The PDK used here is ASAP7 with modified .lib files: the timing, capacitance and power values were changed, while the .lef, .gds and wire RC files are unchanged. All results below are for the modified .lib, and differ from what the original PDK gives.

`src/rtl/stopwatch_pkg.sv`:
```
// Shared definitions for the stopwatch run-control sequencer.
//   stw_state_e : FSM state encoding, also driven on the state output
//   div_of      : system clocks per count tick (CLK_HZ / TICK_HZ)
//   presc_w     : prescaler width, clog2(DIV)
//   dbnc_w      : width of the debounce stability down-counter
//   lap_w       : width of the lap auto-release tick counter
package stopwatch_pkg;

   typedef enum logic [1:0] {
      IDLE  = 2'b00,
      RUN   = 2'b01,
      PAUSE = 2'b10,
      LAP   = 2'b11
   } stw_state_e;

   function automatic int div_of(input int clk_hz, input int tick_hz);
      return clk_hz / tick_hz;
   endfunction

   function automatic int presc_w(input int div);
      return (div <= 2) ? 1 : $clog2(div);
   endfunction

   // counter holds DEBOUNCE_CYC-1 down to 0
   function automatic int dbnc_w(input int cyc);
      return (cyc <= 2) ? 1 : $clog2(cyc);
   endfunction

   // counter holds LAP_TIMEOUT_TICKS down to 1
   function automatic int lap_w(input int n);
      return (n <= 1) ? 1 : $clog2(n + 1);
   endfunction

endpackage

```
`src/rtl/btn_debounce.sv`:
```
// Push-button conditioner: 2-flop synchronizer, stability down-counter and
// rising-edge press detector.
//   clk_in : system clock
//   rst_n  : asynchronous active-low reset
//   raw    : raw asynchronous button level
//   level  : debounced level, follows raw after DEBOUNCE_CYC equal samples
//   press  : one-cycle pulse on each rising edge of level
module btn_debounce
   import stopwatch_pkg::*;
#(
   parameter int DEBOUNCE_CYC = 1_000_000
) (
   input  logic clk_in,
   input  logic rst_n,
   input  logic raw,
   output logic level,
   output logic press
);

   localparam int CW = dbnc_w(DEBOUNCE_CYC);
   localparam logic [CW-1:0] RELOAD = CW'(DEBOUNCE_CYC - 1);

   logic          sync_1;
   logic          sync_2;
   logic [CW-1:0] stab_cnt;
   logic          settle;

   // Reset value 0 is safe: sync_2 reads 0 on the first edge after reset,
   // so the counter is reloaded before any differing sample can arrive.
   assign settle = (sync_2 != level) && (stab_cnt == '0);

   always_ff @(posedge clk_in or negedge rst_n) begin
      if (!rst_n) begin
         sync_1   <= 1'b0;
         sync_2   <= 1'b0;
         stab_cnt <= '0;
         level    <= 1'b0;
         press    <= 1'b0;
      end else begin
         sync_1 <= raw;
         sync_2 <= sync_1;
         press  <= settle && sync_2;
         if (sync_2 == level) begin
            stab_cnt <= RELOAD;
         end else if (settle) begin
            level    <= sync_2;
            stab_cnt <= RELOAD;
         end else begin
            stab_cnt <= stab_cnt - CW'(1);
         end
      end
   end

endmodule

```
`src/rtl/stopwatch_ctrl.sv`:
```
// Stopwatch run-control sequencer: debounces start/stop, lap and clear,
// sequences the counter and display, and generates the count tick.
//   clk_in    : system clock
//   rst_n     : asynchronous active-low reset
//   btn_ss    : raw start/stop button
//   btn_lap   : raw lap button
//   btn_clr   : raw clear button
//   tick      : one-cycle pulse per count period while counting
//   cnt_en    : counter enable (RUN, LAP)
//   cnt_clr   : one-cycle counter clear pulse
//   disp_hold : display freeze (LAP)
//   state     : current FSM state
// Build option STW_LAP_TIMEOUT_EN: LAP releases back to RUN on its own after
// LAP_TIMEOUT_TICKS ticks.
//
// state | meaning
// IDLE  | stopped and cleared, waiting for start
// RUN   | counting, display live
// PAUSE | counting halted, prescaler phase kept
// LAP   | counting, display frozen
module stopwatch_ctrl
   import stopwatch_pkg::*;
#(
   parameter int CLK_HZ            = 100_000_000,
   parameter int TICK_HZ           = 100,
   parameter int DEBOUNCE_CYC      = 1_000_000,
   parameter int LAP_TIMEOUT_TICKS = 300
) (
   input  logic       clk_in,
   input  logic       rst_n,
   input  logic       btn_ss,
   input  logic       btn_lap,
   input  logic       btn_clr,
   output logic       tick,
   output logic       cnt_en,
   output logic       cnt_clr,
   output logic       disp_hold,
   output logic [1:0] state
);

   localparam int DIV = div_of(CLK_HZ, TICK_HZ);
   localparam int PW  = presc_w(DIV);
   localparam logic [PW-1:0] PRESC_LAST = PW'(DIV - 1);

   // Only the press events drive the sequencer; the debounced levels are
   // left for whoever needs them later.
   logic [2:0]    unused_levels;
   logic          ev_ss;
   logic          ev_lap;
   logic          ev_clr;

   stw_state_e    state_q;
   stw_state_e    state_d;
   logic          clr_acc;
   logic          cnt_clr_q;
   logic [PW-1:0] presc_q;
   logic          lap_timeout;

   btn_debounce #(.DEBOUNCE_CYC(DEBOUNCE_CYC)) u_dbnc_ss (
      .clk_in (clk_in),
      .rst_n  (rst_n),
      .raw    (btn_ss),
      .level  (unused_levels[0]),
      .press  (ev_ss)
   );

   btn_debounce #(.DEBOUNCE_CYC(DEBOUNCE_CYC)) u_dbnc_lap (
      .clk_in (clk_in),
      .rst_n  (rst_n),
      .raw    (btn_lap),
      .level  (unused_levels[1]),
      .press  (ev_lap)
   );

   btn_debounce #(.DEBOUNCE_CYC(DEBOUNCE_CYC)) u_dbnc_clr (
      .clk_in (clk_in),
      .rst_n  (rst_n),
      .raw    (btn_clr),
      .level  (unused_levels[2]),
      .press  (ev_clr)
   );

   assign state     = state_q;
   assign cnt_en    = (state_q == RUN) || (state_q == LAP);
   assign disp_hold = (state_q == LAP);
   assign cnt_clr   = cnt_clr_q;
   assign tick      = cnt_en && (presc_q == PRESC_LAST);

   // Events a state ignores do not block lower-priority ones.
   always_comb begin
      state_d = state_q;
      clr_acc = 1'b0;
      case (state_q)
         IDLE: begin
            if (ev_clr) begin
               clr_acc = 1'b1;
            end else if (ev_ss) begin
               state_d = RUN;
            end
         end
         RUN: begin
            if (ev_ss) begin
               state_d = PAUSE;
            end else if (ev_lap) begin
               state_d = LAP;
            end
         end
         LAP: begin
            if (ev_ss) begin
               state_d = PAUSE;
            end else if (ev_lap || lap_timeout) begin
               state_d = RUN;
            end
         end
         PAUSE: begin
            if (ev_clr) begin
               state_d = IDLE;
               clr_acc = 1'b1;
            end else if (ev_ss) begin
               state_d = RUN;
            end
         end
         default: state_d = IDLE;
      endcase
   end

   always_ff @(posedge clk_in or negedge rst_n) begin
      if (!rst_n) begin
         state_q   <= IDLE;
         cnt_clr_q <= 1'b0;
         presc_q   <= '0;
      end else begin
         state_q   <= state_d;
         cnt_clr_q <= clr_acc;
         if (clr_acc) begin
            presc_q <= '0;
         end else if (cnt_en) begin
            presc_q <= (presc_q == PRESC_LAST) ? '0 : presc_q + PW'(1);
         end
      end
   end

`ifdef STW_LAP_TIMEOUT_EN
   localparam int LW = lap_w(LAP_TIMEOUT_TICKS);
   localparam logic [LW-1:0] LAP_RELOAD = LW'(LAP_TIMEOUT_TICKS);

   logic [LW-1:0] lap_cnt;

   // Reloaded whenever not in LAP, so every entry starts a fresh timeout.
   always_ff @(posedge clk_in or negedge rst_n) begin
      if (!rst_n) begin
         lap_cnt <= '0;
      end else if (state_q != LAP) begin
         lap_cnt <= LAP_RELOAD;
      end else if (tick && (lap_cnt != '0)) begin
         lap_cnt <= lap_cnt - LW'(1);
      end
   end

   assign lap_timeout = (state_q == LAP) && tick && (lap_cnt == LW'(1));
`else
   localparam int unused_lap_timeout_ticks = LAP_TIMEOUT_TICKS;
   assign lap_timeout = 1'b0;
`endif

endmodule

```
`config.mk`:
```
export PLATFORM = asap7
export DESIGN_NAME = stopwatch_ctrl
export DESIGN_NICKNAME = d
export VERILOG_FILES = /design/src/rtl/stopwatch_pkg.sv /design/src/rtl/btn_debounce.sv /design/src/rtl/stopwatch_ctrl.sv
export SDC_FILE = /design/constraint.sdc
export NUM_CORES = 1
export LEC_CHECK = 0
export BC_NLDM_LIB_FILES = /design/modified/asap7sc7p5t_AO_RVT_FF_nldm_211120.lib /design/modified/asap7sc7p5t_INVBUF_RVT_FF_nldm_220122.lib /design/modified/asap7sc7p5t_OA_RVT_FF_nldm_211120.lib /design/modified/asap7sc7p5t_SIMPLE_RVT_FF_nldm_211120.lib /design/modified/asap7sc7p5t_SEQ_RVT_FF_nldm_220123.lib
export BUFFER_PORTS_ARGS = -buffer_cell BUFx2_ASAP7_75t_R
export CAP_MARGIN = 20
export CORE_UTILIZATION = 55
export CORNER = BC
export CTS_BUF_LIST = BUFx8_ASAP7_75t_R BUFx16f_ASAP7_75t_R
export DETAILED_ROUTE_END_ITERATION = 6
export PLACE_DENSITY = 0.75
export SLEW_MARGIN = 40
export SYNTH_ARGS = -nofsm -noshare
export SYNTH_HDL_FRONTEND = slang
export SYNTH_SLANG_ARGS = --single-unit
```
`constraint.sdc`:
```
# times in ps, capacitances in fF
create_clock -name clk_in -period 440 [get_ports clk_in]
set_clock_uncertainty 10 [all_clocks]
set_input_delay 66 -clock clk_in [delete_from_list [all_inputs] [get_ports clk_in]]
set_output_delay 66 -clock clk_in [all_outputs]
set_load 5 [all_outputs]
```
`asap7_excerpts/config.mk`:
```
# Excerpt of asap7/config.mk
# A value set with ?= is a default, which the design's own settings replace.
export DONT_USE_CELLS          = *x1p*_ASAP7* *xp*_ASAP7*
export DONT_USE_CELLS          += SDF* ICG*
export MIN_ROUTING_LAYER       ?= M2
export MIN_CLK_ROUTING_LAYER   ?= M4
export MAX_ROUTING_LAYER       ?= M7
```
`asap7_excerpts/tech.lef`:
```
# Excerpt of asap7/lef/asap7_tech_1x_201209.lef
LAYER M2
  TYPE ROUTING ;
  DIRECTION HORIZONTAL ;
  WIDTH 0.018 ;
  PITCH 0.045 0.036 ;
END M2
LAYER M3
  TYPE ROUTING ;
  DIRECTION VERTICAL ;
  PITCH 0.036 ;
  WIDTH 0.018 ;
END M3
LAYER M4
  TYPE ROUTING ;
  DIRECTION HORIZONTAL ;
  PITCH 0.048 ;
  WIDTH 0.024 ;
END M4
LAYER M5
  TYPE ROUTING ;
  DIRECTION VERTICAL ;
  PITCH 0.048 ;
  WIDTH 0.024 ;
END M5
LAYER M6
  TYPE ROUTING ;
  DIRECTION HORIZONTAL ;
  PITCH 0.064 ;
  WIDTH 0.032 ;
END M6
LAYER M7
  TYPE ROUTING ;
  DIRECTION VERTICAL ;
  PITCH 0.064 ;
  WIDTH 0.032 ;
  TYPE ROUTING ;
  DIRECTION VERTICAL ;
END M7
# Excerpt of asap7/lef/asap7sc7p5t_28_R_1x_220121a.lef
SITE asap7sc7p5t
  CLASS CORE ;
  SIZE 0.054 BY 0.270 ;
END asap7sc7p5t
```
`asap7_excerpts/setRC.tcl`:
```
# Excerpt of asap7/setRC.tcl
# Resistance in kohm and capacitance in fF, per um of wire. Final timing uses extracted values instead.
set_layer_rc -layer M2 -resistance 4.62311E-02 -capacitance 1.84542E-01
set_layer_rc -layer M3 -resistance 3.63251E-02 -capacitance 1.53955E-01
set_layer_rc -layer M4 -resistance 2.03083E-02 -capacitance 1.89434E-01
set_layer_rc -layer M5 -resistance 1.93005E-02 -capacitance 1.71593E-01
set_layer_rc -layer M6 -resistance 1.18619E-02 -capacitance 1.76146E-01
set_layer_rc -layer M7 -resistance 1.25311E-02 -capacitance 1.47030E-01
set_wire_rc -signal -resistance 3.23151E-02 -capacitance 1.73323E-01
set_wire_rc -clock -resistance 5.13971E-02 -capacitance 1.44549E-01
```
`asap7_excerpts/modified/cells.lib`:
```
/* Modified .lib (not the original ASAP7 values) */
/* Excerpt of the modified library that the flow read. Cells: for some kinds of gate, the type with
   the most instances after synthesis (run 1). It also covers part of the worst setup path after
   synthesis (run 1). Delay tables are given for some arcs of that path, cut to the rows and columns
   near its slews and loads. The other tables are samples, cut to their first index points. Units
   and nominal conditions, the same in each file, are given once. Other cells, attributes and tables
   are omitted. */
/* /design/modified/asap7sc7p5t_AO_RVT_FF_nldm_211120.lib (modified) */
library (asap7sc7p5t_AO_RVT_FF_nldm_211120) {
  delay_model : table_lookup;
  capacitive_load_unit (1,ff);
  leakage_power_unit : "1pW";
  time_unit : "1ps";
  voltage_unit : "1V";
  nom_voltage : 0.77;
  lu_table_template (delay_template_7x7_x1) {
    variable_1 : input_net_transition;
    variable_2 : total_output_net_capacitance;
  }
  cell (AO21x1_ASAP7_75t_R) {
    area : 0.08748;
    leakage_power () {
      value : 118.102;
    }
    pin (Y) {
      direction : output;
      function : "(A1 * A2) + (B)";
      timing () {
        related_pin : "A1";
        timing_sense : positive_unate;
        timing_type : combinational;
        cell_rise (delay_template_7x7_x1) {
          index_1 ("5, 10");
          index_2 ("0.72, 1.44");
          values ( \
            "12.7977, 15.1586", \
            "13.709, 16.0737" \
          );
        }
      }
    }
    pin (A1) {
      direction : input;
      capacitance : 0.545607;
      rise_capacitance : 0.545607;
      fall_capacitance : 0.538205;
    }
    pin (A2) {
      direction : input;
      capacitance : 0.558072;
      rise_capacitance : 0.558072;
      fall_capacitance : 0.557921;
    }
    pin (B) {
      direction : input;
      capacitance : 0.558327;
      rise_capacitance : 0.5516;
      fall_capacitance : 0.558327;
    }
  }
}
/* /design/modified/asap7sc7p5t_INVBUF_RVT_FF_nldm_220122.lib (modified) */
library (asap7sc7p5t_INVBUF_RVT_FF_nldm_211120) {
  lu_table_template (delay_template_7x7_x1) {
    variable_1 : input_net_transition;
    variable_2 : total_output_net_capacitance;
  }
  cell (BUFx2_ASAP7_75t_R) {
    area : 0.0729;
    leakage_power () {
      value : 112.202;
    }
    pin (Y) {
      direction : output;
      function : "A";
      timing () {
        related_pin : "A";
        timing_sense : positive_unate;
        timing_type : combinational;
        cell_rise (delay_template_7x7_x1) {
          index_1 ("5, 10");
          index_2 ("5.76, 11.52");
          values ( \
            "19.6318, 27.547", \
            "21.2012, 29.115" \
          );
        }
        cell_fall (delay_template_7x7_x1) {
          index_1 ("10, 20");
          index_2 ("5.76, 11.52");
          values ( \
            "21.4519, 28.5306", \
            "24.6517, 31.6873" \
          );
        }
      }
    }
    pin (A) {
      direction : input;
      capacitance : 0.623205;
      rise_capacitance : 0.623205;
      fall_capacitance : 0.622842;
    }
  }
  cell (INVx1_ASAP7_75t_R) {
    area : 0.04374;
    leakage_power () {
      value : 45.9888;
    }
    pin (Y) {
      direction : output;
      function : "!A";
      timing () {
        related_pin : "A";
        timing_sense : negative_unate;
        timing_type : combinational;
        cell_rise (delay_template_7x7_x1) {
          index_1 ("20, 40, 80");
          index_2 ("0.72, 1.44, 2.88");
          values ( \
            "6.68848, 8.89704, 12.3772", \
            "8.9186, 11.8474, 16.5093", \
            "11.9873, 16.0085, 22.223" \
          );
        }
      }
    }
    pin (A) {
      direction : input;
      capacitance : 0.642693;
      rise_capacitance : 0.642657;
      fall_capacitance : 0.642693;
    }
  }
}
/* /design/modified/asap7sc7p5t_OA_RVT_FF_nldm_211120.lib (modified) */
library (asap7sc7p5t_OA_RVT_FF_nldm_211120) {
  lu_table_template (delay_template_7x7_x1) {
    variable_1 : input_net_transition;
    variable_2 : total_output_net_capacitance;
  }
  cell (OA21x2_ASAP7_75t_R) {
    area : 0.10206;
    leakage_power () {
      value : 247.441;
    }
    pin (Y) {
      direction : output;
      function : "(A1 * B) + (A2 * B)";
      timing () {
        related_pin : "A1";
        timing_sense : positive_unate;
        timing_type : combinational;
        cell_rise (delay_template_7x7_x1) {
          index_1 ("5, 10");
          index_2 ("1.44, 2.88, 5.76");
          values ( \
            "14.5177, 16.8666, 20.8902", \
            "15.8742, 18.2237, 22.2441" \
          );
        }
      }
    }
    pin (A1) {
      direction : input;
      capacitance : 0.587439;
      rise_capacitance : 0.579614;
      fall_capacitance : 0.587439;
    }
    pin (A2) {
      direction : input;
      capacitance : 0.616065;
      rise_capacitance : 0.616065;
      fall_capacitance : 0.616;
    }
    pin (B) {
      direction : input;
      capacitance : 0.604505;
      rise_capacitance : 0.604505;
      fall_capacitance : 0.597789;
    }
  }
}
/* /design/modified/asap7sc7p5t_SIMPLE_RVT_FF_nldm_211120.lib (modified) */
library (asap7sc7p5t_SIMPLE_RVT_FF_nldm_250407) {
  lu_table_template (delay_template_7x7) {
    variable_1 : input_net_transition;
    variable_2 : total_output_net_capacitance;
  }
  power_lut_template (power_template_7x7) {
    variable_1 : input_transition_time;
    variable_2 : total_output_net_capacitance;
  }
  cell (AND3x1_ASAP7_75t_R) {
    area : 0.08748;
    cell_leakage_power : 75.4443;
    leakage_power () {
      value : 75.4443;
    }
    pin (Y) {
      direction : output;
      function : "(A * B * C)";
    }
    pin (A) {
      direction : input;
      capacitance : 0.614123;
      rise_capacitance : 0.613277;
      fall_capacitance : 0.614123;
    }
    pin (B) {
      direction : input;
      capacitance : 0.5757;
      rise_capacitance : 0.5757;
      fall_capacitance : 0.565199;
    }
    pin (C) {
      direction : input;
      capacitance : 0.606692;
      rise_capacitance : 0.606692;
      fall_capacitance : 0.595469;
    }
  }
  cell (AND5x1_ASAP7_75t_R) {
    area : 0.11664;
    pin (Y) {
      direction : output;
      function : "(A * B * C * D * E)";
      timing () {
        related_pin : "A";
        timing_sense : positive_unate;
        timing_type : combinational;
        cell_rise (delay_template_7x7) {
          index_1 ("10, 20, 40, 80");
          index_2 ("5.76, 11.52");
          values ( \
            "34.6616, 48.5135", \
            "36.8545, 50.7199", \
            "40.5695, 54.4793", \
            "45.3354, 59.5131" \
          );
        }
      }
    }
    pin (A) {
      direction : input;
      capacitance : 0.531834;
      rise_capacitance : 0.530079;
      fall_capacitance : 0.531834;
    }
    pin (B) {
      direction : input;
      capacitance : 0.489777;
      rise_capacitance : 0.489777;
      fall_capacitance : 0.480254;
    }
    pin (C) {
      direction : input;
      capacitance : 0.488448;
      rise_capacitance : 0.488448;
      fall_capacitance : 0.478076;
    }
    pin (D) {
      direction : input;
      capacitance : 0.488146;
      rise_capacitance : 0.488146;
      fall_capacitance : 0.477205;
    }
    pin (E) {
      direction : input;
      capacitance : 0.526781;
      rise_capacitance : 0.526781;
      fall_capacitance : 0.515023;
    }
  }
  cell (NAND2x1_ASAP7_75t_R) {
    area : 0.08748;
    cell_leakage_power : 95.6599;
    leakage_power () {
      value : 95.6599;
    }
    pin (Y) {
      direction : output;
      function : "(!A) + (!B)";
      timing () {
        related_pin : "A";
        timing_sense : negative_unate;
        timing_type : combinational;
        cell_rise (delay_template_7x7) {
          index_1 ("5, 10, 20");
          index_2 ("0.72, 1.44, 2.88");
          values ( \
            "5.11826, 6.43975, 9.00854", \
            "6.20003, 7.52941, 10.1157", \
            "8.11424, 9.69599, 12.3842" \
          );
        }
      }
    }
    pin (A) {
      direction : input;
      capacitance : 1.03582;
      rise_capacitance : 1.03582;
      fall_capacitance : 1.0035;
    }
    pin (B) {
      direction : input;
      capacitance : 1.03733;
      rise_capacitance : 1.03578;
      fall_capacitance : 1.03733;
    }
  }
  cell (NOR2x1_ASAP7_75t_R) {
    area : 0.08748;
    cell_leakage_power : 85.3236;
    leakage_power () {
      value : 85.3236;
    }
    pin (Y) {
      direction : output;
      function : "(!A * !B)";
      timing () {
        related_pin : "A";
        timing_sense : negative_unate;
        timing_type : combinational;
        cell_rise (delay_template_7x7) {
          index_1 ("5, 10");
          index_2 ("0.72, 1.44");
          values ( \
            "8.16867, 10.443", \
            "9.63594, 11.9828" \
          );
        }
      }
    }
    pin (A) {
      direction : input;
      capacitance : 0.926024;
      rise_capacitance : 0.894838;
      fall_capacitance : 0.926024;
    }
    pin (B) {
      direction : input;
      capacitance : 0.938561;
      rise_capacitance : 0.938561;
      fall_capacitance : 0.936895;
    }
  }
  cell (OR2x2_ASAP7_75t_R) {
    area : 0.08748;
    cell_leakage_power : 150.587;
    leakage_power () {
      value : 150.587;
    }
    pin (Y) {
      direction : output;
      function : "(A) + (B)";
      timing () {
        related_pin : "A";
        timing_sense : positive_unate;
        timing_type : combinational;
        cell_rise (delay_template_7x7) {
          index_1 ("5, 10");
          index_2 ("1.44, 2.88, 5.76");
          values ( \
            "15.4264, 17.9701, 22.4544", \
            "17.112, 19.6491, 24.1417" \
          );
        }
      }
      internal_power () {
        related_pin : "B";
        rise_power (power_template_7x7) {
          index_1 ("5, 10, 20");
          index_2 ("1.44, 2.88, 5.76");
          values ( \
            "0.680873, 0.7143, 0.744862", \
            "0.661298, 0.693024, 0.725606", \
            "0.635985, 0.657302, 0.686329" \
          );
        }
      }
    }
    pin (A) {
      direction : input;
      capacitance : 0.48226;
      rise_capacitance : 0.471669;
      fall_capacitance : 0.48226;
    }
    pin (B) {
      direction : input;
      capacitance : 0.480515;
      rise_capacitance : 0.480515;
      fall_capacitance : 0.480036;
    }
  }
  cell (TIEHIx1_ASAP7_75t_R) {
    area : 0.04374;
    cell_leakage_power : 0.916737;
    leakage_power () {
      value : 0.916737;
    }
    pin (H) {
      direction : output;
      function : "1";
    }
  }
  cell (XNOR2x2_ASAP7_75t_R) {
    area : 0.16038;
    cell_leakage_power : 192.956;
    leakage_power () {
      value : 192.956;
    }
    pin (Y) {
      direction : output;
      function : "(A * B) + (!A * !B)";
      timing () {
        related_pin : "A";
        timing_sense : non_unate;
        timing_type : combinational;
        cell_rise (delay_template_7x7) {
          index_1 ("5, 10");
          index_2 ("1.44, 2.88");
          values ( \
            "14.9294, 16.5619", \
            "15.7613, 17.3977" \
          );
        }
      }
      internal_power () {
        related_pin : "B";
        rise_power (power_template_7x7) {
          index_1 ("5, 10, 20");
          index_2 ("1.44, 2.88, 5.76");
          values ( \
            "1.43501, 1.45766, 1.47688", \
            "1.4213, 1.44259, 1.46299", \
            "1.41299, 1.43471, 1.45529" \
          );
        }
      }
    }
    pin (A) {
      direction : input;
      capacitance : 1.27704;
      rise_capacitance : 1.26948;
      fall_capacitance : 1.27704;
    }
    pin (B) {
      direction : input;
      capacitance : 1.19692;
      rise_capacitance : 1.19692;
      fall_capacitance : 1.0835;
    }
  }
}
/* /design/modified/asap7sc7p5t_SEQ_RVT_FF_nldm_220123.lib (modified) */
library (asap7sc7p5t_SEQ_RVT_FF_nldm_220123) {
  lu_table_template (delay_template_7x7) {
    variable_1 : input_net_transition;
    variable_2 : total_output_net_capacitance;
  }
  power_lut_template (passive_power_template_7x1) {
    variable_1 : input_transition_time;
  }
  cell (DFFASRHQNx1_ASAP7_75t_R) {
    area : 0.37908;
    leakage_power () {
      value : 270.753;
    }
    pin (QN) {
      direction : output;
      function : "IQN";
      timing () {
        related_pin : "CLK";
        timing_sense : non_unate;
        timing_type : rising_edge;
        cell_fall (delay_template_7x7) {
          index_1 ("5, 10, 20");
          index_2 ("1.44, 2.88");
          values ( \
            "26.6909, 30.8594", \
            "27.7054, 31.8744", \
            "29.5508, 33.7254" \
          );
        }
      }
    }
    pin (CLK) {
      direction : input;
      capacitance : 0.533341;
      rise_capacitance : 0.533341;
      fall_capacitance : 0.533135;
      internal_power () {
        when : "(!D * !RESETN * !SETN * !QN)";
        rise_power (passive_power_template_7x1) {
          index_1 ("5, 10");
          values ( \
            "0.571995, 0.563719" \
          );
        }
      }
    }
    pin (D) {
      direction : input;
      capacitance : 0.660835;
      rise_capacitance : 0.660835;
      fall_capacitance : 0.657742;
    }
    pin (RESETN) {
      direction : input;
      capacitance : 0.851084;
      rise_capacitance : 0.851084;
      fall_capacitance : 0.848321;
    }
    pin (SETN) {
      direction : input;
      capacitance : 1.23433;
      rise_capacitance : 1.23184;
      fall_capacitance : 1.23433;
    }
    ff (IQN,IQNN) {
      clear : "!SETN";
      clocked_on : "CLK";
      next_state : "!D";
      preset : "!RESETN";
    }
  }
}
```
Results with the modified .lib:
# == The excerpt's cells in the synthesized netlist (run 1) ==
# synth_cell_usage
cell_type,count,area_um2
DFFASRHQNx1,95,36.013
XNOR2x2,41,6.576
OR2x2,36,3.149
INVx1,34,1.487
AND3x1,31,2.712
AO21x1,20,1.750
OA21x2,17,1.735
NOR2x1,17,1.487
AND5x1,13,1.516
NAND2x1,11,0.962
BUFx2,9,0.656
TIEHIx1,1,0.044
types not in the excerpt (19),101,10.673
all cells,426,68.759

# == Cell delays on the worst setup path before layout (run 1) ==
# No wires, ideal clock.
# synth_path_start
path_type,register to output
launch_clock_arrival_ps,0.0
# synth_path_arcs
cell_type,pins,edges,in_slew_ps,load_fF,cell_delay_ps,out_arrival_ps
DFFASRHQNx1,CLK to QN,rise to fall,0.0,2.18,27.8,27.8
BUFx2,A to Y,fall to fall,15.2,7.28,25.0,52.8
INVx1,A to Y,fall to rise,21.4,1.15,8.2,61.0
BUFx2,A to Y,rise to rise,9.8,10.99,28.3,89.3
AND5x1,A to Y,rise to rise,36.0,5.94,40.3,129.6
# synth_capture
t_arrival_ps,129.6
required_time_ps,364.0
slack_ps,234.4

Results with the modified .lib:
==> results of run 1 <==
through the flow:
step / hold WS, ps / setup slack [ps]
floorplan: 10.2 / 234
CTS: 8.99 / 179
detailed placement: 10.6 / 225
global placement: 10.4 / 228
finish: 9.21 / 181
global route: 11.0 / 175
synth_stat cells:
| cell | count |
|---|---|
| NOR3x1 | 1 |
| DFFASRHQNx1 | 95 |
| OAI22x1 | 1 |
| AO22x1 | 2 |
| XOR2x2 | 2 |
| BUFx4f | 1 |
| OA211x2 | 3 |
| OR5x1 | 4 |
| AO32x1 | 1 |
| NAND2x1 | 11 |
| XNOR2x2 | 41 |
| OR3x1 | 11 |
| AO21x1 | 20 |
| AND2x2 | 25 |
| AND3x1 | 31 |
| AND4x1 | 16 |
| BUFx3 | 2 |
| OR4x1 | 9 |
| OR2x2 | 36 |
| OR3x2 | 1 |
| BUFx2 | 9 |
| OA21x2 | 17 |
| AOI21x1 | 13 |
| TIEHIx1 | 1 |
| AND5x1 | 13 |
| INVx1 | 34 |
| OA31x2 | 1 |
| XNOR2x1 | 1 |
| NOR2x1 | 17 |
| OAI21x1 | 6 |
| BUFx6f | 1 |
flip-flops by register name (all words and copies together), names as in the netlist, 2 cells and up:
| signal | count |
|---|---|
| u_dbnc_clr.stab_cnt | 20 |
| u_dbnc_ss.stab_cnt | 20 |
| state | 2 |
| u_dbnc_lap.stab_cnt | 20 |
| presc_q | 20 |
layer usage:
layer  vias up  part of all wire  wire, um  track usage
M7           -                 0         0            0
M6           0                 0         0            0
M5           0             0.020        20       0.0253
M4          18             0.069        68       0.0169
M3         177              0.52       514        0.147
M2        2425              0.39       380        0.171
M1        1564                 -         -            -
path summary, 6_finish.rpt:
path | endpoint | slack [ps] | depth (start not counted)
min in group asynchronous | u_dbnc_clr.stab_cnt[5] | 30 | 1
worst min-delay path | u_dbnc_ss.sync_2 | 9 | 1
worst min register to register | u_dbnc_ss.sync_2 | 9 | 1
max in group asynchronous | state[0] | 299 | 3
worst max register to register | presc_q[16] | 227 | 5
worst max-delay path | tick | 181 | 4
cell type report:
type	count	area [um2]	share of cell area
Clock buffer	11	2.07	0.0266
Clock inverter	4	0.233	0.00299
Inverter	34	1.49	0.0191
Multi-Input combinational cell	283	30.1	0.387
Sequential cell	95	36.0	0.462
Tap cell	82	2.39	0.0307
Tie cell	95	4.16	0.0533
Timing Repair Buffer	13	1.43	0.0183
report_power, final:
part | switching, W | total (W) | internal, W
registers | 0.00000384 | 0.000387 | 0.000383
logic | 0.0000203 | 0.0000347 | 0.0000143
clock network | 0.000114 | 0.000289 | 0.000175
total | 0.000138 | 0.000711 | 0.000572
worst register-to-register path: stages (launching register included):
cell	delay, ps
DFFASRHQNx1	40
OR3x1	31
OR4x1	46
OR5x1	46
XNOR2x1	13
AO32x1	23
cell families (layout without fill, tap and decap cells):
logic type	after synthesis	in the layout	share of synthesized area
AND/OR/NAND/NOR	175	175	0.236
flip-flops	95	95	0.524
AO/OA/AOI/OAI	64	64	0.0988
buffers and inverters	47	62	0.0375
XOR/XNOR	44	44	0.103
other	1	95	0.000636
==> flow_summary_export.csv, run 1 <==
group,metric,value,unit
clock_tree,clk_path_buf_depth,2,
layout,drive_above_1_share,0.284,
yosys,ys_seq_area_frac,0.524,
setup_path,slowest_delay,40,ps
global_route,grt.overflow.total,0,
global_route,grt_max_degree,41,
clock_tree,htree_num_levels,3,
clock_tree,ctsHoldBuffers,0,
layout,layout_common_cells,"DFFASRHQNx1, TIEHIx1, XNOR2x2",
yosys,syn_area,68.8,um2
clock_tree,clk_latency,43,ps
setup_path,cp.arrival,183,ps
setup_path,path_delay_family,"simple AND/OR/NAND/NOR gates",
sta,period_share,0.590,
sta,fmax,3.85,GHz
yosys,synth-seq-cells,95,
clock_tree,postCtsSetupRepairBufs,0,
drt,wirelength,984,um
floorplanning,boundaryPins,11,
setup_path,cp_slowest_cell,"DFFASRHQNx1",
drt,via_per_inst,6.78,
drt,drc_errors,0,
placed_design,hpwl,700,um
placed_design,postPlaceCellArea,75.6,um2
global_route,grt_pass1_vias,3816,
setup_path,endpoint_kind,"primary output",
floorplanning,num_rows,41,
sta,setup_viol,0,
global_route,track_usage,0.0730,
drt,dr_total_vias,4184,
clock_tree,cts_buffers,9,
layout,final_core_util,0.633,
yosys,synth.avg_cell_area,0.161,um2
run,maxCapViolCount,0,
setup_path,path_buf_inv,1,
layout,final_nets,536,
setup_path,startpoint_type,"flop",
yosys,synthDominantCellAreaShare,0.524,
power,vdd_drop_max,4830,uV
layout,fill_cells,629,
placed_design,gp_congestion,0.512,
yosys,synthCells,426,
power,power.total,0.000711,W
layout,area_delta_synth_final,13.3,%
setup_path,crit_chain,"OR3x2, NOR2x1, AND5x1, BUFx2",
power,p_per_area,9120,mW/mm2
setup_path,required,364,ps
worst_hold_path,hp-start,"u_dbnc_ss.sync_1",
sta,setup_tns,0,ps
clock_tree,cts_tree,"done",
sta,fin_crit,259,ps
yosys,yosys_warnings,1,
clock_tree,root_buffer,"BUFx8",
yosys,synth_cell_types,31,
layout,antennaDiodeCount,0,
placed_design,io_buffers,10,
drt,drt-initial-drc-count,85,
clock_tree,clkTransAtPathRegs,14,ps
placed_design,dp.cells,602,
sta,grt_setup_unrepaired,"false",
drt,avgRoutedWirePerCell,1.59,um
setup_path,regToRegStartpoint,"presc_q[7]",
sta,maxSlewHeadroom,0.781,
floorplanning,die_h,13.2,um
sta,finalMaxSlewViolations,0,
floorplanning,start_util,0.558,
drt,drtAntennaViolNets,0,
sta,hold_viol,0,
power,power_leakage,55.8,nW
setup_path,crit_start,"presc_q[0]",
drt,first_pass_iters,3,
setup_path,critPathKind,"flop to primary output",
clock_tree,cts_resized,0,
sta,tightest_slew,70.1,ps
clock_tree,clock-sinks,95,
layout,fin_cells,617,
floorplanning,fp.coreArea,123,um2
status,status,"finished clean",
yosys,yosys.area.top_type,"DFFASRHQNx1",
floorplanning,die_x,13.2,um
setup_path,path_max_fanout,8,
worst_hold_path,holdCritPathClass,"flop to flop",
layout,final_cell_area,77.9,um2
floorplanning,die_area,174,um2
global_route,grt_pass1_wl,1710,um
yosys,ys_top_cells_by_area,"DFFASRHQNx1, XNOR2x2, OR2x2",
Note: power is estimated with default switching activity, not from simulation.
==> run 2: changes to the inputs <==
clock period = 260 ps   (was 440 ps; I/O delays follow)
Results with the modified .lib:
==> run 2 against run 1 <==
  * Power is 72% higher
  * Clock power is 77% higher
  * Die area stayed put
  * Sequential cell count stayed put
  * Critical path type unchanged
  * Largest cell class unchanged
==> flow_summary_export.csv, run 2 (synthesized netlist as in run 1, its figures left out) <==
group,metric,value,unit
status,status,"finished clean",
clock_tree,clk_latency,44,ps
setup_path,cp_slowest_cell,"DFFASRHQNx1",
clock_tree,clk_path_buf_depth,2,
setup_path,critPathKind,"flop to primary output",
floorplanning,fp.coreArea,123,um2
clock_tree,clkTransAtPathRegs,15,ps
sta,setup_tns,0,ps
setup_path,crit_chain,"OR3x2, NOR2x1, AND5x1, BUFx2",
floorplanning,start_util,0.558,
drt,via_per_inst,6.68,
sta,setup_viol,0,
layout,final_cell_area,78.6,um2
floorplanning,die_x,13.2,um
placed_design,io_buffers,10,
placed_design,dp.cells,602,
drt,drt-initial-drc-count,107,
layout,fill_cells,613,
drt,wirelength,1040,um
placed_design,hpwl,712,um
setup_path,startpoint_type,"flop",
drt,route.m3.wl,546,um
clock_tree,cts_buffers,9,
global_route,track_usage,0.0757,
sta,grt_setup_unrepaired,"false",
setup_path,cp.arrival,186,ps
sta,hold_viol,0,
floorplanning,num_rows,41,
setup_path,slowest_delay,40,ps
floorplanning,boundaryPins,11,
placed_design,postPlaceCellArea,75.3,um2
drt,dr_total_vias,4171,
layout,drive_above_1_share,0.297,
clock_tree,cts_resized,0,
layout,final_core_util,0.639,
setup_path,required,211,ps
drt,route.m4.wl,70,um
global_route,grt_max_degree,33,
sta,maxSlewHeadroom,0.655,
clock_tree,root_buffer,"BUFx8",
layout,antennaDiodeCount,0,
sta,finalMaxSlewViolations,0,
drt,first_pass_iters,3,
floorplanning,die_h,13.2,um
sta,fmax,4.25,GHz
clock_tree,postCtsSetupRepairBufs,0,
sta,fin_crit,235,ps
layout,area_delta_synth_final,14.4,%
clock_tree,cts_tree,"done",
placed_design,gp_congestion,0.508,
sta,setup_slack,24.9,ps
power,p_per_area,15600,mW/mm2
power,vdd_drop_max,7290,uV
layout,fin_cells,624,
layout,final_nets,542,
placed_design,pre_cts_slack,54.5,ps
sta,period_share,0.904,
drt,wl_m2,395,um
setup_path,endpoint_kind,"primary output",
global_route,grt_pass1_wl,1750,um
floorplanning,die_area,174,um2
power,power_leakage,56.0,nW
global_route,grt.overflow.total,0,
clock_tree,clock-sinks,95,
global_route,grt_pass1_vias,3866,
setup_path,path_max_fanout,8,
drt,drc_errors,0,
drt,drtAntennaViolNets,0,
drt,avgRoutedWirePerCell,1.66,um
worst_hold_path,holdCritPathClass,"flop to flop",
clock_tree,htree_num_levels,3,
sta,tightest_slew,111,ps
run,maxCapViolCount,0,
layout,layout_common_cells,"DFFASRHQNx1, TIEHIx1, XNOR2x2",
[run 2: cell count changes in the layout (fill, tap and decap cells not counted), sizes merged]
cell | previous run | this run
BUF | 24 | 29
CKINVDC | 0 | 2
[run 2: worst paths after layout]
kind                                   startpoint                endpoint  slack, ps  cells after the start
setup / recovery                       presc_q[0]                    tick         25                      4
hold / removal                   u_dbnc_ss.sync_1        u_dbnc_ss.sync_2          9                      1
setup reg to reg           u_dbnc_lap.stab_cnt[0]  u_dbnc_lap.stab_cnt[8]         52                      5
hold reg to reg                  u_dbnc_ss.sync_1        u_dbnc_ss.sync_2          9                      1
max in group asynchronous                   rst_n   u_dbnc_ss.stab_cnt[1]        167                      2
min in group asynchronous                   rst_n  u_dbnc_clr.stab_cnt[8]         10                      1
[run 2: power by group]
part	internal (W)	switching, W
sequential	0.000647	0.00000631
clock	0.000289	0.000223
combinational	0.0000236	0.0000350
total	0.000960	0.000264
[run 2: per-layer routing]
layer	vias to the layer above	share of wire	global-route usage
M1	1577	-	-
M4	19	0.068	0.0176
M3	169	0.53	0.157
M7	-	0	0
M6	0	0	0
M5	0	0.024	0.0295
M2	2406	0.38	0.168
[run 2: metrics by stage]
| stage | power (W) | hold WS (ps) |
|---|---|---|
| finish | 0.00122 | 9.45 |
| global route | 0.00125 | 9.42 |
| CTS | 0.00123 | 9.00 |
| detailed placement | 0.000726 | 10.4 |
| global placement | 0.000726 | 10.4 |
| floorplan | 0.000709 | 10.2 |
[run 2: layout make-up]
| class | count | area [um2] | area share |
|---|---|---|---|
| clock buffer | 10 | 1.90 | 0.0241 |
| multi-input combinational | 283 | 30.1 | 0.383 |
| timing repair buffer | 19 | 1.55 | 0.0197 |
| sequential | 95 | 36.0 | 0.458 |
| inverter | 34 | 1.49 | 0.0189 |
| tap | 82 | 2.39 | 0.0304 |
| tie | 95 | 4.16 | 0.0528 |
| clock inverter | 6 | 1.04 | 0.0132 |
[run 2: critical path: cells and delay by family (launching register included)]
family	cells	cell delay, ps
buffers and inverters	1	22
DFF	1	40
and+or+nand+nor	3	79
[run 2: what timing repair did]
item | in CTS | in global routing
hold buffers | 6 | 0
endpoints found under the hold margin | 3 | 0
endpoints found under the setup margin | 0 | 0
==> run 3: changes to the inputs <==
SYNTH_HIERARCHICAL = 1   (was default)
SYNTH_MINIMUM_KEEP_SIZE = 0   (was default)
Results with the modified .lib:
==> run 3 against run 2 <==
  * Critical path depth up 1
  * Clock-buffer cell count up 1
  * Largest power group unchanged
  * Maximum frequency down 6.4%
  * Wire length up 9.2%
  * Sequential cell count unchanged
==> flow_summary_export.csv, run 3 <==
group,metric,value,unit
sta,period_share,0.966,
setup_path,critPathKind,"flop to primary output",
setup_path,path_max_fanout,9,
setup_path,worstSetupEndpoint,"tick",
sta,setup_viol,0,
yosys,synthMostInstantiatedCell,"DFFASRHQNx1",
setup_path,reg2reg_to,"presc_q[10]",
setup_path,startpoint_type,"flop",
setup_path,reg2reg_depth,5,
clock_tree,clkTransAtPathRegs,14,ps
placed_design,io_buffers,10,
yosys,synthFlopType,"DFFASRHQNx1",
placed_design,pre_cts_slack,37.2,ps
drt,wl_m2,441,um
layout,final_nets,593,
yosys,yosys_warnings,35,
power,p_per_area,13900,mW/mm2
worst_hold_path,holdCritPathClass,"flop to flop",
setup_path,crit_chain,"OR3x2, OR2x4, OR4x1, INVx1, BUFx2",
clock_tree,root_buffer,"BUFx8",
sta,tightest_slew,116,ps
drt,avgRoutedWirePerCell,1.67,um
drt,route.m4.wl,72,um
global_route,grt.overflow.total,0,
setup_path,endpoint_kind,"primary output",
yosys,synth-seq-cells,95,
clock_tree,clk_path_buf_depth,2,
sta,grt_setup_unrepaired,"false",
global_route,grt_max_degree,30,
setup_path,slowest_delay,39,ps
sta,finalMaxSlewViolations,0,
setup_path,cp_slowest_cell,"OR3x2",
yosys,syn_area,76.9,um2
drt,via_per_inst,6.89,
drt,drtAntennaViolNets,0,
floorplanning,start_util,0.563,
setup_path,required,211,ps
status,status,"finished clean",
layout,layout_common_cells,"DFFASRHQNx1, TIEHIx1, INVx1",
clock_tree,clock-sinks,95,
floorplanning,die_area,191,um2
floorplanning,die_h,13.8,um
clock_tree,postCtsSetupRepairBufs,0,
drt,drt-initial-drc-count,125,
clock_tree,cts_tree,"done",
yosys,synth_top_cells_by_count,"DFFASRHQNx1, INVx1, AO21x1, XNOR2x2, OR2x2",
placed_design,gp_congestion,0.513,
clock_tree,htree_num_levels,3,
sta,fin_crit,251,ps
setup_path,cp.arrival,202,ps
drt,first_pass_iters,3,
layout,drive_above_1_share,0.309,
yosys,synth_cell_types,40,
floorplanning,fp.coreArea,137,um2
setup_path,regToRegStartpoint,"presc_q[0]",
floorplanning,die_x,13.8,um
run,maxCapViolCount,0,
layout,area_delta_synth_final,11.1,%
drt,drc_errors,0,
global_route,grt_pass1_wl,1980,um
yosys,synth.avg_cell_area,0.160,um2
yosys,synthDominantCellAreaShare,0.468,
drt,wirelength,1130,um
setup_path,path_buf_inv,2,
sta,setup_slack,8.82,ps
yosys,synthCells,480,
clock_tree,clk_latency,43,ps
global_route,grt_pass1_vias,4375,
setup_path,crit_start,"presc_q[0]",
sta,setup_tns,0,ps
yosys,ys_seq_area_frac,0.468,
floorplanning,boundaryPins,11,
layout,antennaDiodeCount,0,
power,power_leakage,60.5,nW
sta,fmax,3.98,GHz
setup_path,cp.depth,5,
drt,dr_total_vias,4675,
floorplanning,num_rows,43,
power,vdd_drop_max,5800,uV
yosys,yosys.area.top_type,"DFFASRHQNx1",
global_route,track_usage,0.0773,
yosys,async_reset_ff_frac,1.00,
setup_path,path_delay_family,"simple AND/OR/NAND/NOR gates",
sta,maxSlewHeadroom,0.636,
clock_tree,cts_buffers,9,
drt,routed.top_layer,"M5",
placed_design,hpwl,814,um
sta,hold_viol,0,
drt,route.m3.wl,595,um
setup_path,r2r_setup_slack,39,ps
yosys,ys_top_cells_by_area,"DFFASRHQNx1, XNOR2x2, NOR2x2",
==> run 3: worst min-delay path by stage <==
stage,startpoint,end,cells after the start,slack (ps)
2_1_floorplan,u_dbnc_clr/sync_1,u_dbnc_clr/sync_2,1,10
3_3_place_gp,u_dbnc_ss/sync_1,u_dbnc_ss/sync_2,1,11
3_5_place_dp,u_dbnc_lap/sync_1,u_dbnc_lap/sync_2,1,11
4_1_cts,u_dbnc_lap/sync_1,u_dbnc_lap/sync_2,1,11
5_1_grt,u_dbnc_clr/sync_1,u_dbnc_clr/sync_2,1,10
6_report,u_dbnc_clr/sync_1,u_dbnc_clr/sync_2,1,11
==> run 3: cell families after synthesis <==
group,count (synthesis),share of synthesized area
other cells,4,0.00227
xor+xnor,44,0.0917
flops,95,0.468
compound gates,75,0.101
simple gates,197,0.283
buf+inv,65,0.0533
==> run 3: layer usage <==
| metal | vias up | GRT usage |
|---|---|---|
| M7 | - | 0 |
| M6 | 0 | 0 |
| M5 | 0 | 0.0256 |
| M4 | 21 | 0.0167 |
| M3 | 191 | 0.160 |
| M2 | 2685 | 0.176 |
| M1 | 1778 | - |
==> run 3: final cells by class <==
class / instances / area (um2)
Inverter: 50 / 2.19
Multi-Input combinational cell: 316 / 36.7
Timing Repair Buffer: 21 / 1.72
Sequential cell: 95 / 36.0
Tap cell: 86 / 2.51
Tie cell: 95 / 4.16
Clock buffer: 11 / 1.92
Clock inverter: 5 / 0.306
Fill cell: 693 / 51.2
==> run 3: report_power, final <==
| part | switching (W) | internal, W |
|---|---|---|
| logic | 0.0000388 | 0.0000251 |
| clock network | 0.000196 | 0.000275 |
| registers | 0.00000650 | 0.000648 |
==> run 3: metrics by stage <==
| stage | util | instance area (um2) | instances | hold slack, ps | total power, W |
|---|---|---|---|---|---|
| 6_report | 0.625 | 85.5 | 679 | 10.6 | 0.00119 |
| 5_1_grt | 0.625 | 85.5 | 679 | 9.81 | 0.00122 |
| 4_1_cts | 0.625 | 85.5 | 679 | 10.9 | 0.00119 |
| 2_1_floorplan | - | 80.9 | 571 | 10.2 | 0.000721 |
| 3_3_place_gp | 0.606 | 82.8 | 657 | 11.0 | 0.000731 |
| 3_5_place_dp | 0.606 | 82.8 | 657 | 10.8 | 0.000732 |
==> run 3: timing repair <==
action,4_1_cts,5_1_grt
hold endpoints to repair,3,0
hold buffers,6,0
gates resized for setup,0,1
endpoints found under the setup margin,0,1
